$ cat config.mk
export PLATFORM = ihp-sg13g2
export DESIGN_NAME = muldiv_unit
export DESIGN_NICKNAME = d
export VERILOG_FILES = /design/src/rtl/mips_pkg.sv /design/src/rtl/muldiv_step.sv /design/src/rtl/muldiv_unit.sv
export SDC_FILE = /design/constraint.sdc
export NUM_CORES = 1
export LEC_CHECK = 0
export BUFFER_PORTS_ARGS = -buffer_cell sg13g2_buf_2
export CORE_AREA = 20 20 264 328
export DETAILED_ROUTE_END_ITERATION = 16
export DIE_AREA = 0 0 284 348
export GPL_TIMING_DRIVEN = 0
export PLACE_DENSITY_LB_ADDON = 0.15
export SETUP_SLACK_MARGIN = 0.2
export SYNTH_ARGS = -nofsm -noshare
export SYNTH_HDL_FRONTEND = slang
export SYNTH_HIERARCHICAL = 1
export SYNTH_SLANG_ARGS = --single-unit
$ cat constraint.sdc
create_clock -name clock -period 5.7 [get_ports clock]
set_clock_uncertainty 0.1 [all_clocks]
set_input_delay 0.57 -clock clock [delete_from_list [all_inputs] [get_ports clock]]
set_output_delay 0.57 -clock clock [all_outputs]
set_load 0.005 [all_outputs]
$ cat src/rtl/mips_pkg.sv
// Shared MIPS datapath definitions: multiply/divide op codes and sequencer states.
package mips_pkg;

    localparam int MD_WIDTH = 32;

    typedef enum logic [1:0] {
        MD_MULT  = 2'b00,
        MD_MULTU = 2'b01,
        MD_DIV   = 2'b10,
        MD_DIVU  = 2'b11
    } md_op_e;

    typedef enum logic [1:0] {
        MD_IDLE = 2'b00,
        MD_CALC = 2'b01,
        MD_FIX  = 2'b10
    } md_state_e;

endpackage

$ cat src/rtl/muldiv_step.sv
// One radix-2 iteration of the multiply/divide datapath.
// Multiply: acc = {partial product, remaining multiplier bits}, shift-add to the right.
// Divide:   acc = {partial remainder, remaining dividend / quotient bits}, restoring
//           shift-subtract to the left.
module muldiv_step
    import mips_pkg::*;
#(
    parameter int WIDTH = MD_WIDTH
) (
    input  logic [2*WIDTH-1:0] acc,
    input  logic [WIDTH-1:0]   operand,
    input  logic               is_div,
    output logic [2*WIDTH-1:0] acc_next
);

    logic [WIDTH:0] sum;
    logic [WIDTH:0] rem_sh;
    logic [WIDTH:0] diff;

    // Both step variants are computed; is_div selects. The extra top bit of sum keeps the
    // carry of the add, the extra top bit of diff is the borrow of the trial subtract.
    always_comb begin
        sum    = {1'b0, acc[2*WIDTH-1:WIDTH]} +
                 (acc[0] ? {1'b0, operand} : {(WIDTH+1){1'b0}});
        rem_sh = acc[2*WIDTH-1:WIDTH-1];
        diff   = rem_sh - {1'b0, operand};
        if (is_div) begin
            if (!diff[WIDTH]) begin
                acc_next = {diff[WIDTH-1:0], acc[WIDTH-2:0], 1'b1};
            end else begin
                acc_next = {rem_sh[WIDTH-1:0], acc[WIDTH-2:0], 1'b0};
            end
        end else begin
            acc_next = {sum, acc[WIDTH-1:1]};
        end
    end

endmodule

$ cat src/rtl/muldiv_unit.sv
// Iterative multiply/divide unit with HI/LO registers (MULT, MULTU, DIV, DIVU, MTHI, MTLO).
//
//   state   | meaning
//   --------+-------------------------------------------------------------
//   MD_IDLE | waiting; start launches an op, otherwise mthi/mtlo write HI/LO
//   MD_CALC | one radix-2 step per clock, WIDTH steps in total
//   MD_FIX  | sign correction / divide-by-zero override, write HI/LO, pulse done
module muldiv_unit
    import mips_pkg::*;
#(
    parameter int WIDTH = MD_WIDTH,
    parameter int CNT_W = 5
) (
    input  logic             clock,
    input  logic             reset,
    input  logic             start,
    input  logic [1:0]       op,
    input  logic [WIDTH-1:0] rs_val,
    input  logic [WIDTH-1:0] rt_val,
    input  logic             mthi,
    input  logic             mtlo,
    input  logic [WIDTH-1:0] wdata,
    output logic [WIDTH-1:0] hi,
    output logic [WIDTH-1:0] lo,
    output logic             busy,
    output logic             done
);

    md_state_e          state;
    logic [CNT_W-1:0]   counter;
    logic [2*WIDTH-1:0] acc;
    logic [2*WIDTH-1:0] acc_next;
    logic [WIDTH-1:0]   operand_q;
    logic [WIDTH-1:0]   rs_raw_q;
    logic               is_div_q;
    logic               div_zero_q;
    logic               neg_res_q;
    logic               neg_rem_q;

    logic               is_signed;
    logic               is_div;
    logic               rs_neg;
    logic               rt_neg;
    logic [WIDTH-1:0]   rs_abs;
    logic [WIDTH-1:0]   rt_abs;
    logic [2*WIDTH-1:0] prod_fixed;
    logic [WIDTH-1:0]   quo_fixed;
    logic [WIDTH-1:0]   rem_fixed;

    // Operand conditioning at launch: magnitudes for signed ops, raw values for unsigned.
    // The magnitude of the most negative value is itself read as unsigned, which is what
    // makes DIV 0x80000000 / -1 wrap to 0x80000000.
    always_comb begin
        is_signed = (op == MD_MULT) || (op == MD_DIV);
        is_div    = (op == MD_DIV) || (op == MD_DIVU);
        rs_neg    = is_signed & rs_val[WIDTH-1];
        rt_neg    = is_signed & rt_val[WIDTH-1];
        rs_abs    = rs_neg ? -rs_val : rs_val;
        rt_abs    = rt_neg ? -rt_val : rt_val;
    end

    // Sign correction applied to the finished accumulator.
    always_comb begin
        prod_fixed = neg_res_q ? -acc : acc;
        quo_fixed  = neg_res_q ? -acc[WIDTH-1:0] : acc[WIDTH-1:0];
        rem_fixed  = neg_rem_q ? -acc[2*WIDTH-1:WIDTH] : acc[2*WIDTH-1:WIDTH];
    end

    muldiv_step #(.WIDTH(WIDTH)) u_step (
        .acc      (acc),
        .operand  (operand_q),
        .is_div   (is_div_q),
        .acc_next (acc_next)
    );

    // Sequencer, iteration datapath and HI/LO registers.
    always_ff @(posedge clock or posedge reset) begin
        if (reset) begin
            state      <= MD_IDLE;
            counter    <= '0;
            acc        <= '0;
            operand_q  <= '0;
            rs_raw_q   <= '0;
            is_div_q   <= 1'b0;
            div_zero_q <= 1'b0;
            neg_res_q  <= 1'b0;
            neg_rem_q  <= 1'b0;
            hi         <= '0;
            lo         <= '0;
            busy       <= 1'b0;
            done       <= 1'b0;
        end else begin
            done <= 1'b0;
            case (state)
                MD_IDLE: begin
                    if (start) begin
                        counter    <= '0;
                        rs_raw_q   <= rs_val;
                        is_div_q   <= is_div;
                        div_zero_q <= is_div && (rt_val == '0);
                        neg_res_q  <= rs_neg ^ rt_neg;
                        neg_rem_q  <= rs_neg;
                        operand_q  <= is_div ? rt_abs : rs_abs;
                        acc        <= {{WIDTH{1'b0}}, (is_div ? rs_abs : rt_abs)};
                        busy       <= 1'b1;
                        state      <= MD_CALC;
                    end else begin
                        if (mthi) hi <= wdata;
                        if (mtlo) lo <= wdata;
                    end
                end
                MD_CALC: begin
                    acc     <= acc_next;
                    counter <= counter + 1'b1;
                    if (counter == CNT_W'(WIDTH-1)) begin
                        state <= MD_FIX;
                    end
                end
                MD_FIX: begin
                    if (div_zero_q) begin
                        hi <= rs_raw_q;
                        lo <= '1;
                    end else if (is_div_q) begin
                        hi <= rem_fixed;
                        lo <= quo_fixed;
                    end else begin
                        hi <= prod_fixed[2*WIDTH-1:WIDTH];
                        lo <= prod_fixed[WIDTH-1:0];
                    end
                    counter <= '0;
                    busy    <= 1'b0;
                    done    <= 1'b1;
                    state   <= MD_IDLE;
                end
                default: begin
                    state <= MD_IDLE;
                    busy  <= 1'b0;
                end
            endcase
        end
    end

endmodule

=== After elaboration in Yosys (flattened, before gate mapping) ===
Cells that the tools add are included.

* Register bits after elaboration: 205
* Input bits: 103
* Output and inout port bits: 66

* Add/subtract/negate cells: 8
* Equality and inequality tests: 10
* Muxes and demuxes: 30
* Bitwise operators: 4
* Reduce and logical (&&, ||, !) cells: 16

{| class="wikitable"
|+ Operator list
! kind !! count
|-
| 32-bit two-way mux || 15
|-
| 64-bit two-way mux || 4
|-
| 32-bit negation || 4
|-
| 32-bit one-hot mux with 2 select lines || 2
|-
| 64-bit one-hot mux with 2 select lines || 1
|-
| 64-bit negation || 1
|-
| 32-bit by 33-bit adder with 33-bit output || 1
|-
| 33-bit by 32-bit subtractor with 33-bit output || 1
|-
| 32-bit zero test || 1
|-
| 5-bit one-hot mux with 3 select lines || 1
|-
| 2-bit inequality test (second input constant) || 5
|-
| 2-bit AND reduction || 5
|-
| 2-bit == test (second input constant) || 3
|-
| 3-bit AND reduction || 2
|-
| 5-bit by 1-bit adder with 5-bit output (second input constant) || 1
|-
| 5-bit == test (second input constant) || 1
|-
| 5-bit two-way mux || 1
|-
| 2-bit zero test || 2
|-
| 2-bit two-way mux || 2
|-
| 2-bit one-hot mux with 2 select lines || 1
|-
| 2-bit nonzero test || 2
|-
| 3-bit nonzero test || 1
|-
| 1-bit AND || 2
|-
| 2-bit by 1-bit == test with 1-bit output (second input constant) || 1
|-
| 6 further kinds || 8
|}

=== Logic depth before layout (Yosys ltp) ===
Gate-level depths: netlist of run 1.

* Depth in word-level cells: 7
* Mapped depth: 21
* Mapped depth without buffers: 17

=== Modules after synthesis ===
The synthesis of run 1 kept the hierarchy.

{| class="wikitable"
|+ Modules (own cells, without submodules)
! module !! instances !! cells each !! area each (um^2) !! sequential area each (um^2)
|-
| muldiv_unit || 1 || 1561 || 23247.8 || 10042.7
|-
| muldiv_step || 1 || 966 || 9947.7 || 0.0
|}

=== Worst setup path after synthesis of run 1 ===
No wires, ideal clock.

* Path type: register -> register
* Start point: register acc[34]
* End point: register acc[52]
* Data arrival time: 2.560 ns
* Data required time: 5.483 ns
* Path slack: 2.923 ns
* Cell stages (with the launch flop): 22
* Path buffers: 4
* Cell sequence: dfrbpq_1 > buf_4 > xor2_1 > or3_2 > or3_2 > buf_8 > o21ai_1 > a221oi_1 > o21ai_1 > nand4_1 > o21ai_1 > a22oi_1 > nor4_2 > a21o_1 > nor3_1 > nor4_2 > buf_8 > buf_16 > mux2_2 > a221oi_1 > a22oi_1 > inv_1

* Cells in the longest elaborated chain, start to end: 4

{| class="wikitable"
|+ RTL lines
! what !! RTL line !! text
|-
| from (decl) || muldiv_unit.sv:31 || <nowiki>logic [2*WIDTH-1:0] acc;</nowiki>
|-
| from (signal assigned) || muldiv_unit.sv:104 || <nowiki>acc <= {{WIDTH{1'b0}}, (is_div ? rs_abs : rt_abs)};</nowiki>
|-
| from (signal assigned) || muldiv_unit.sv:113 || <nowiki>acc <= acc_next;</nowiki>
|-
| 33-bit by 32-bit subtractor with 33-bit output || muldiv_step.sv:26 || <nowiki>diff = rem_sh - {1'b0, operand};</nowiki>
|-
| 64-bit two-way mux || muldiv_step.sv:28 || <nowiki>if (!diff[WIDTH]) begin</nowiki>
|-
| 64-bit two-way mux * || muldiv_step.sv:27 || <nowiki>if (is_div) begin</nowiki>
|-
| net acc_next[52] || muldiv_unit.sv:32 || <nowiki>logic [2*WIDTH-1:0] acc_next;</nowiki>
|-
| 64-bit one-hot mux with 2 select lines * || muldiv_unit.sv:94 || <nowiki>case (state)</nowiki>
|}

The timed path passes the listed nets; every way through them passes the cells marked *.
A chain may end at the register's enable or synchronous reset.

=== Final worst setup path of run 1 ===
Ends and elaborated chain as after synthesis.

==> run metrics, run 1 <==
slew margin rel. 81.59%; Die Y 348 µm; r2r worst-path depth 23; Max Buffers Root-to-Sink 3; initial antenna violation count 0; RSZ-0062 raised after global routing no; die area 98830 µm²; total power 10.27 mW; wire per inst 40.07 µm; largest net degree at the start of global routing 9; Worst-Margin Slew 0.4617 ns; FMAX 0.2412 GHz; WP data arrival 4.18 ns; Routed WL 117000 µm; HP Class register to register; layout net count 3021; Die X 284 µm; GR Util All Layers 15.09%; Tapcells 0; Yosys warning total 4; CTS tree built; PD cells 273.0 nW/µm²; Syn Nets 2630; # hold bufs at CTS 0; Via Count 22050; Diodes inserted 0; Skew-Pair Late Insertion Delay 0.25 ns; routability-driven placement congestion ratio 0.5643; # H-tree levels 2; Initial DRC Count 2290; CP Launch Type register; Post-CTS Setup Bufs 0; crit-path max FO 8; max-fanout violation count 0; Worst VDD drop 6821 µV; I/O pin count 169; status completed; fillcell total 4419; Worst Hold End lo[1]; sequential share of the synthesized area 30.25%; Area contributors post-synth dfrbpq_1 30%, o21ai_1 7.0%, xnor2_1 5.5%, nand2_1 4.9%, mux2_1 4.6%; Tcrit/Tclk final 72.75%; FF-to-FF End acc[52]; library cells used by synthesis 43; First-pass DRT Iterations 4; reg2reg start acc[34]; leading area contributor after synthesis dfrbpq_1; post-synthesis instance area 33200 µm²; Worst Hold Launch lo[1]; port bufs 154; top-area cell type share of the netlist area 30.25%; DP HPWL 97140 µm; Starting Density 45.02%; post-synthesis cell count 2527; Clock transition at path regs 0.03 ns; Leak Pwr 2439 nW; Hold Violations, Final 0; total congestion overflow 0; core footprint 73740 µm²; first-pass GRT wire length 166300 µm; #FFs+latches synth 205; fraction of layout cells with a size suffix above 1 9.387%; Metal3 wire len 48610 µm; Num CTS Buffers 31; Required @ worst endpoint 5.73 ns; DRC 0; Hold Path Depth 2; Setup CP Type register to register; Final Cell Area 37600 µm²; number of global-route vias before repair 20420; area post-placement 36080 µm²; Clock Sinks 205; Metal4 routed WL 13210 µm; Mapped Avg Cell Area 13.14 µm²; Rows 80; DR vias/cell 7.552; pins over their slew limit 0; Setup TNS 0 ns; WL Metal2 54410 µm; Post-DRT Antenna Nets 0; FF-to-FF setup slack 1.55 ns; Synth Flop Type dfrbpq_1; final setup vio count 0; cts repair resizes 0; Layout area overhead 13.25%; cell chosen for the clock root buf_16; minimum clock period 4.147 ns; Final Core Density 50.99%; Max Cap Violations 0; Worst Setup End Kind register
-- report_power, final --
group / total, mW / internal [mW] / switching, mW
clock network: 1.32 / 0.855 / 0.464
registers: 3.44 / 2.94 / 0.500
logic: 5.50 / 2.28 / 3.22
-- cell type report --
| class | instances | area (µm²) | share of cell area [%] |
|---|---|---|---|
| multi-input cells | 1927 | 20020 | 53.25 |
| plain buffers | 250 | 2337 | 6.216 |
| repair buffers | 358 | 2878 | 7.654 |
| clock buffers | 34 | 1520 | 4.044 |
| inverters | 145 | 798.3 | 2.123 |
| flip-flops and latches | 205 | 10040 | 26.71 |
-- flip-flops by register name (all words and copies together) (netlist names) --
register and cells:
busy 1, rs_raw_q 32, state 2, lo 32, neg_res_q 1, is_div_q 1, neg_rem_q 1, acc 64
counter 5, operand_q 32, div_zero_q 1, done 1, hi 32
-- metal layers --
metal | vias to the layer above | part of all wire [%] | track usage, %
Metal5 | - | 0.61 | 0.1077
Metal1 | 9825 | - | -
Metal4 | 59 | 11 | 2.203
Metal3 | 1530 | 42 | 22.28
Metal2 | 10630 | 47 | 37.55
-- critical path, cell delays in order (launching register included) --
cell and delay [ns]:
dfrbpq_1 0.27, buf_4 0.15, buf_1 0.17, xor2_1 0.10, or3_2 0.17, or3_2 0.17
buf_8 0.08, o21ai_1 0.07, a221oi_1 0.19, o21ai_1 0.23, nand4_1 0.16, o21ai_1 0.17
a22oi_1 0.13, nor4_2 0.20, a21o_1 0.16, nor3_1 0.06, nor4_2 0.29, buf_8 0.18
buf_16 0.08, buf_1 0.28, mux2_2 0.25, a221oi_1 0.19, a22oi_1 0.11, inv_1 0.06
-- metrics by stage --
step	worst slack, ns	instances	hold WS, ns
floorplan	1.348	2527	0.1603
global placement	-0.2397	2681	0.1765
detailed placement	1.646	2885	0.1766
CTS	1.615	2919	0.1897
global route	1.303	2919	0.2049
finish	1.553	2919	0.1937
-- cells in the mapped netlist (62+ instances only) --
cell	count
a21oi_1	153
a221oi_1	62
a22oi_1	116
buf_1	198
dfrbpq_1	205
inv_1	140
mux2_1	84
nand2_1	225
nand2b_1	71
nand3_1	79
nor2_1	196
nor3_1	105
o21ai_1	257
xnor2_1	126
-- how the worst max path moves through the flow --
| stage | from | endpoint | slack, ns | depth (start not counted) |
|---|---|---|---|---|
| after global placement | reset | acc[47] | -0.24 | 2 |
| after global routing | acc[34] | acc[52] | 1.30 | 22 |
| after detailed placement | acc[34] | acc[52] | 1.65 | 23 |
| after floorplan | reset | acc[0] | 1.35 | 1 |
| final | acc[34] | acc[52] | 1.55 | 23 |
| after CTS | acc[34] | acc[52] | 1.61 | 23 |
-- cells in the final DEF, fill, tap and decap left out, drive strengths merged, types with 27 or more instances in the layout --
master / count
and2: 49
buf: 642
nand3b: 27
nor2b: 36
nand3: 79
nor4: 58
nor2: 197
mux2: 88
a21o: 47
a22oi: 116
or2: 36
a221oi: 62
nand4: 52
and3: 28
o21ai: 257
xnor2: 126
nor3: 107
nand2: 226
a21oi: 154
nand2b: 74
inv: 145
xor2: 40
dfrbpq: 205
-- kinds of logic (layout without fill, tap and decap cells) --
family	after synthesis	in the layout	synth area share (%)
xor gates and xnor gates	166	166	7.259
and+or+nand+nor	1037	1037	28.66
buffers and inverters	395	787	9.445
muxes	88	88	4.832
DFF	205	205	30.25
AOI/OAI and AO/OA	636	636	19.55
No activity file was read; power rests on OpenSTA's default activity.
==> run 2: changes to the inputs <==
- clock period: 5.7 -> 4.2 ns (I/O delays scaled with it)
==> run 2 against run 1 <==
Wire length down 0.81%; die area unchanged; final cell count up 0.10%; core utilization up 0.054 points; fmax up 10%; sequential share of layout area about the same; critical path type unchanged; critical endpoint unchanged; highest routed layer unchanged.
==> run metrics, run 2 (synthesis results as in run 1) <==
status completed; CTS tree built; Final WS setup 0.4426 ns (-1.111 ns); most frequent cells in the layout 401 x buf_1, 257 x o21ai_1, 225 x nand2_1, 203 x dfrbpq_1, 196 x nor2_1; Clock Sinks 205 (unchanged); WP data arrival 3.80 ns (-0.38 ns); GR Util All Layers 14.94% (-0.15 points); number of global-route vias before repair 20010 (-2.0%); Rows 80 (unchanged); HP Class register to register; PD cells 369.8 nW/µm² (+35%); Die X 284 µm (unchanged); DRC 0 (unchanged); cell chosen for the clock root buf_16; final setup vio count 0 (unchanged); Tapcells 0 (unchanged); Worst-Margin Slew 0.4805 ns (+0.01875 ns); # hold bufs at CTS 0 (unchanged); Post-Place Cells 2884 (-0.035%); Max Cap Violations 0 (unchanged); Num CTS Buffers 31 (unchanged); Setup TNS 0 ns (unchanged); Final Non-Filler Cells 2922 (+0.10%); initial antenna violation count 0 (unchanged); Hold Violations, Final 0 (unchanged); Clock transition at path regs 0.03 ns (about the same); die area 98830 µm² (unchanged); crit-path max FO 8 (unchanged); Setup CP Type register to register; FMAX 0.2661 GHz (+10%); Layout area overhead 13.37%; pins over their slew limit 0 (unchanged); Via Count 21720 (-1.5%); crit path from acc[0]; total power 13.92 mW (+36%); DP HPWL 96600 µm (-0.56%); port bufs 154 (unchanged); Tcrit/Tclk final 89.46% (+17 points); FF-to-FF End acc[52]; core footprint 73740 µm² (unchanged); RSZ-0062 raised after global routing yes; # H-tree levels 2 (unchanged); I/O pin count 169 (unchanged); Max Buffers Root-to-Sink 3 (unchanged); Leak Pwr 2432 nW (-0.32%); Largest Register acc; Skew-Pair Late Insertion Delay 0.26 ns (about the same); Routed WL 116000 µm (-0.81%); DR vias/cell 7.434 (-1.6%); Initial DRC Count 2133 (-6.9%); first-pass GRT wire length 164200 µm (-1.2%); Starting Density 45.02% (unchanged); slew margin rel. 80.84% (-0.75 points); minimum clock period 3.757 ns (-0.3892 ns); Worst VDD drop 11470 µV (+68%); Required @ worst endpoint 4.24 ns (-1.49 ns); layout net count 3024 (+0.099%); fraction of layout cells with a size suffix above 1 9.617% (+0.23 points); Die Y 348 µm (unchanged); CP Launch Type register; max FFs per register 64 (unchanged); wire per inst 39.70 µm (-0.91%); Setup crit end acc[52]; FF-to-FF setup slack 0.44 ns (-1.11 ns); commonest non-fill, non-tap cell in the layout buf_1; routability-driven placement congestion ratio 0.5664 (+0.37%); max-fanout violation count 0 (unchanged); Worst Setup End Kind register; First-pass DRT Iterations 5 (+1); Post-DRT Antenna Nets 0 (unchanged); Diodes inserted 0 (unchanged); r2r worst-path depth 16 (-30%); total congestion overflow 0 (unchanged); Place WS 0.1378 ns (-1.508 ns); largest net degree at the start of global routing 9 (unchanged); reg2reg start acc[0]
run 2: final cells by class:
cell class,count,area [µm²]
buffer,250,2337
clock buffer,34,1520
fill,4484,36100
inverter,145,800.2
multi-input combinational,1927,20020
sequential,205,10050
timing repair buffer,361,2912
run 2: power breakdown:
group          total [mW]  switching [mW]  internal (mW)
registers            4.68           0.686           4.00
logic                7.44            4.31           3.13
clock network        1.80           0.635           1.16
total                13.9            5.63           8.28
run 2: metal layers:
metal	routed length, µm	vias to the layer above	part of all wire (%)	track usage (%)
Metal3	48710	1537	42	22.45
Metal1	-	9811	-	-
Metal2	53730	10340	46	37.42
Metal5	336	-	0.29	0
Metal4	13240	34	11	1.576
run 2: repair_timing:
item,CTS,global route
hold endpoints to repair,0,0
setup endpoints to repair,3,27
setup buffers,0,4
gates resized for setup,1,5
pin swaps,0,3
run 2: worst min path at each step:
stage	from	end	cells past startpoint
after floorplan	operand_q[7]	operand_q[7]	2
after global placement	lo[26]	lo[26]	2
after detailed placement	lo[1]	lo[1]	2
after CTS	lo[1]	lo[1]	2
after global routing	rs_raw_q[22]	rs_raw_q[22]	2
final	lo[1]	lo[1]	2
run 2: through the flow:
| step | util [%] | area (µm²) | hold slack (ns) |
|---|---|---|---|
| CTS | 50.98 | 37590 | 0.1877 |
| detailed placement | 48.92 | 36070 | 0.1799 |
| global route | 51.04 | 37640 | 0.2159 |
| global placement | 46.92 | 34600 | 0.1766 |
| finish | 51.04 | 37640 | 0.1937 |
| floorplan | - | 33200 | 0.1603 |
run 2: critical path, stage by stage (launching register included):
cell and delay (ns):
dfrbpq_1 0.21, buf_1 0.24, buf_1 0.18, buf_1 0.26
buf_1 0.18, buf_1 0.25, buf_1 0.21, buf_1 0.32
buf_1 0.23, buf_1 0.31, buf_1 0.20, buf_1 0.28
nand2_1 0.11, xnor2_1 0.11, a221oi_1 0.28, a22oi_1 0.11
inv_1 0.04
==> run 3: changes to the inputs <==
- CORE_AREA: 20 20 264 328 -> 20 20 214 409
- DIE_AREA: 0 0 284 348 -> 0 0 234 429
- clock period: 4.2 -> 4.5 ns (I/O delays scaled with it)
==> run 3 against run 2 <==
Setup slack got worse by 0.055 ns; sequential share of layout area hardly changed; die area up 1.6%; fmax fell by 8.6%; flip-flop and latch count unchanged; critical path depth increased by 8; register-to-register slack got worse by 0.06 ns; wire length rose by 7.3%; via count is 4.0% higher; count of clock-buffer cells in the layout did not move; first-iteration DRC count rose by 30%; combinational power down 4.6%; largest cell class unchanged; highest routed layer unchanged.
==> run metrics, run 3 (synthesis results as in run 1) <==
I/O pin count 169 (unchanged); routability-driven placement congestion ratio 0.5692 (+0.49%); Final Cell Area 37610 µm² (about the same); cell chosen for the clock root buf_16; max FFs per register 64 (unchanged); GR Util All Layers 15.96% (+1.0 points); Via Count 22590 (+4.0%); port bufs 154 (unchanged); DRC 0 (unchanged); Leak Pwr 2489 nW (+2.4%); Worst VDD drop 12510 µV (+9.1%); reg2reg start acc[34]; status completed; FMAX 0.2432 GHz (-8.6%); Required @ worst endpoint 4.53 ns (+0.29 ns); Num CTS Buffers 31 (unchanged); RSZ-0062 raised after global routing no; cell chain of the critical path buf_4 -> buf_1 -> xor2_1 -> or3_2 -> or3_2 -> buf_8 -> o21ai_1 -> a221oi_1 -> buf_2 -> o21ai_1 -> nand4_1 -> o21ai_1 -> a22oi_1 -> nor4_2 -> a21o_1 -> nor3_1 -> nor4_2 -> buf_8 -> buf_16 -> buf_2 -> mux2_2 -> a221oi_1 -> a22oi_1 -> inv_1; Routed WL 124500 µm (+7.3%); Metal3 wire len 42540 µm (-13%); FF-to-FF setup slack 0.39 ns (-0.06 ns); first-pass GRT wire length 173500 µm (+5.7%); combinational power share 53.7% (+0.2 points); wire per inst 42.63 µm (+7.4%); Post-Place Cells 2885 (+0.035%); Setup crit end acc[52]; Worst Setup End Kind register; Skew-Pair Late Insertion Delay 0.26 ns (about the same); PD cells 351.4 nW/µm² (-5.0%); CP Launch Type register; crit-path max FO 8 (unchanged); FF-to-FF End acc[52]; Final Non-Filler Cells 2920 (-0.068%); DR vias/cell 7.737 (+4.1%); Worst-Margin Slew 0.4625 ns (-0.01798 ns); Clock transition at path regs 0.03 ns (about the same); WP data arrival 4.15 ns (+0.35 ns); Largest Register acc; First-pass DRT Iterations 7 (+2); Clock Power Share 12.7% (-0.2 points); Diodes inserted 0 (unchanged); CP max stage delay 0.30 ns (-0.02 ns); final setup vio count 0 (unchanged); Die Y 429 µm (+23%); minimum clock period 4.112 ns (+0.3550 ns); # hold bufs at CTS 0 (unchanged); Hold Path Depth 2 (unchanged); initial antenna violation count 0 (unchanged); Setup TNS 0 ns (unchanged); die area 100400 µm² (+1.6%); Layout area overhead 13.28% (about the same); pins over their slew limit 0 (unchanged); # H-tree levels 2 (unchanged); total congestion overflow 0 (unchanged); commonest non-fill, non-tap cell in the layout buf_1; Place WS 0.2754 ns (+0.1376 ns); Starting Density 44.51% (-0.51 points); Metal4 routed WL 24950 µm (+89%); layout net count 3022 (-0.066%); number of global-route vias before repair 20240 (+1.1%); Internal 7.708 mW (-7.0%); register area 10040 µm² (about the same); sw power 5.506 mW (-2.3%); WL Metal2 56650 µm (+5.4%); Tcrit/Tclk final 91.39% (+1.9 points); DP HPWL 105000 µm (+8.7%); Post-DRT Antenna Nets 0 (unchanged); Hold Violations, Final 0 (unchanged); cell mode on critical path o21ai_1; slew margin rel. 81.55% (+0.72 points); core footprint 74580 µm² (+1.1%); Final Core Density 50.43% (-0.62 points); Die X 234 µm (-18%); CTS tree built; HP Class register to register; Rows 102 (+28%); fraction of layout cells with a size suffix above 1 9.452% (-0.16 points); area post-placement 36080 µm² (about the same); largest net degree at the start of global routing 9 (unchanged); footprint of the multi-input gates 20020 µm² (unchanged); fillcell total 4494 (+0.22%); Final WS setup 0.3876 ns (-0.05504 ns); most frequent cells in the layout 401 x buf_1, 257 x o21ai_1, 225 x nand2_1, 205 x dfrbpq_1, 196 x nor2_1; Initial DRC Count 2781 (+30%); Clock Sinks 205 (unchanged); crit path from acc[34]; Setup CP Type register to register; Reg power frac 33.5% (about the same); Tapcells 0 (unchanged); r2r worst-path depth 24 (+8); slowest CP cell nor4_2; Max Buffers Root-to-Sink 3 (unchanged); max-fanout violation count 0 (unchanged); Max Cap Violations 0 (unchanged); Switching Fraction 41.66% (+1.2 points)
run 3: cell count changes in the layout (fill, tap and decap cells not counted), sizes merged:
cell,change
buf,-2
run 3: cell type report:
class | count | share of cell area (%)
clock buffers | 34 | 4.043
inverters | 145 | 2.123
plain buffers | 250 | 6.214
repair buffers | 359 | 7.680
multi-input cells | 1927 | 53.24
flip-flops and latches | 205 | 26.70
run 3: stage by stage:
stage / power [mW] / hold WS (ns)
3_5_place_dp: 11.35 / 0.1808
5_1_grt: 13.91 / 0.2040
3_3_place_gp: 10.99 / 0.1756
4_1_cts: 13.05 / 0.1869
6_report: 13.22 / 0.1916
2_1_floorplan: 8.778 / 0.1603
run 3: worst min-delay path by stage:
stage	start	slack, ns	endpoint
after floorplan	operand_q[7]	0.16	operand_q[7]
after global placement	lo[16]	0.18	lo[16]
after detailed placement	lo[16]	0.18	lo[16]
after CTS	lo[16]	0.19	lo[16]
after global routing	neg_rem_q	0.20	neg_rem_q
final	operand_q[4]	0.19	operand_q[4]
run 3: repair_timing:
item,4_1_cts,5_1_grt
endpoints found under the setup margin,0,5
resized for setup,0,1
setup buffers,0,1
endpoints found under the hold margin,0,0
run 3: power by group through the flow:
stage | combinational (mW) | sequential [mW] | clock [mW]
2_1_floorplan | 4.68 | 4.09 | 0
3_3_place_gp | 6.52 | 4.47 | 0
3_5_place_dp | 6.92 | 4.43 | 0
4_1_cts | 6.97 | 4.41 | 1.67
5_1_grt | 7.69 | 4.49 | 1.73
6_report | 7.10 | 4.43 | 1.68
run 3: metal layers:
metal	vias to the layer above	GRT usage (%)	part of all wire [%]
Metal4	70	6.637	20
Metal3	2006	18.59	34
Metal5	-	0	0.28
Metal2	10690	41.88	46
Metal1	9823	-	-
run 3: critical path: cells and delay by family, from the launching register on:
family	cells	cell delay [ns]
buffers and inverters	8	1.08
AO/OA/AOI/OAI	8	1.14
XOR/XNOR	1	0.10
AND/OR/NAND/NOR	6	1.06
multiplexers	1	0.23
flip-flops	1	0.29
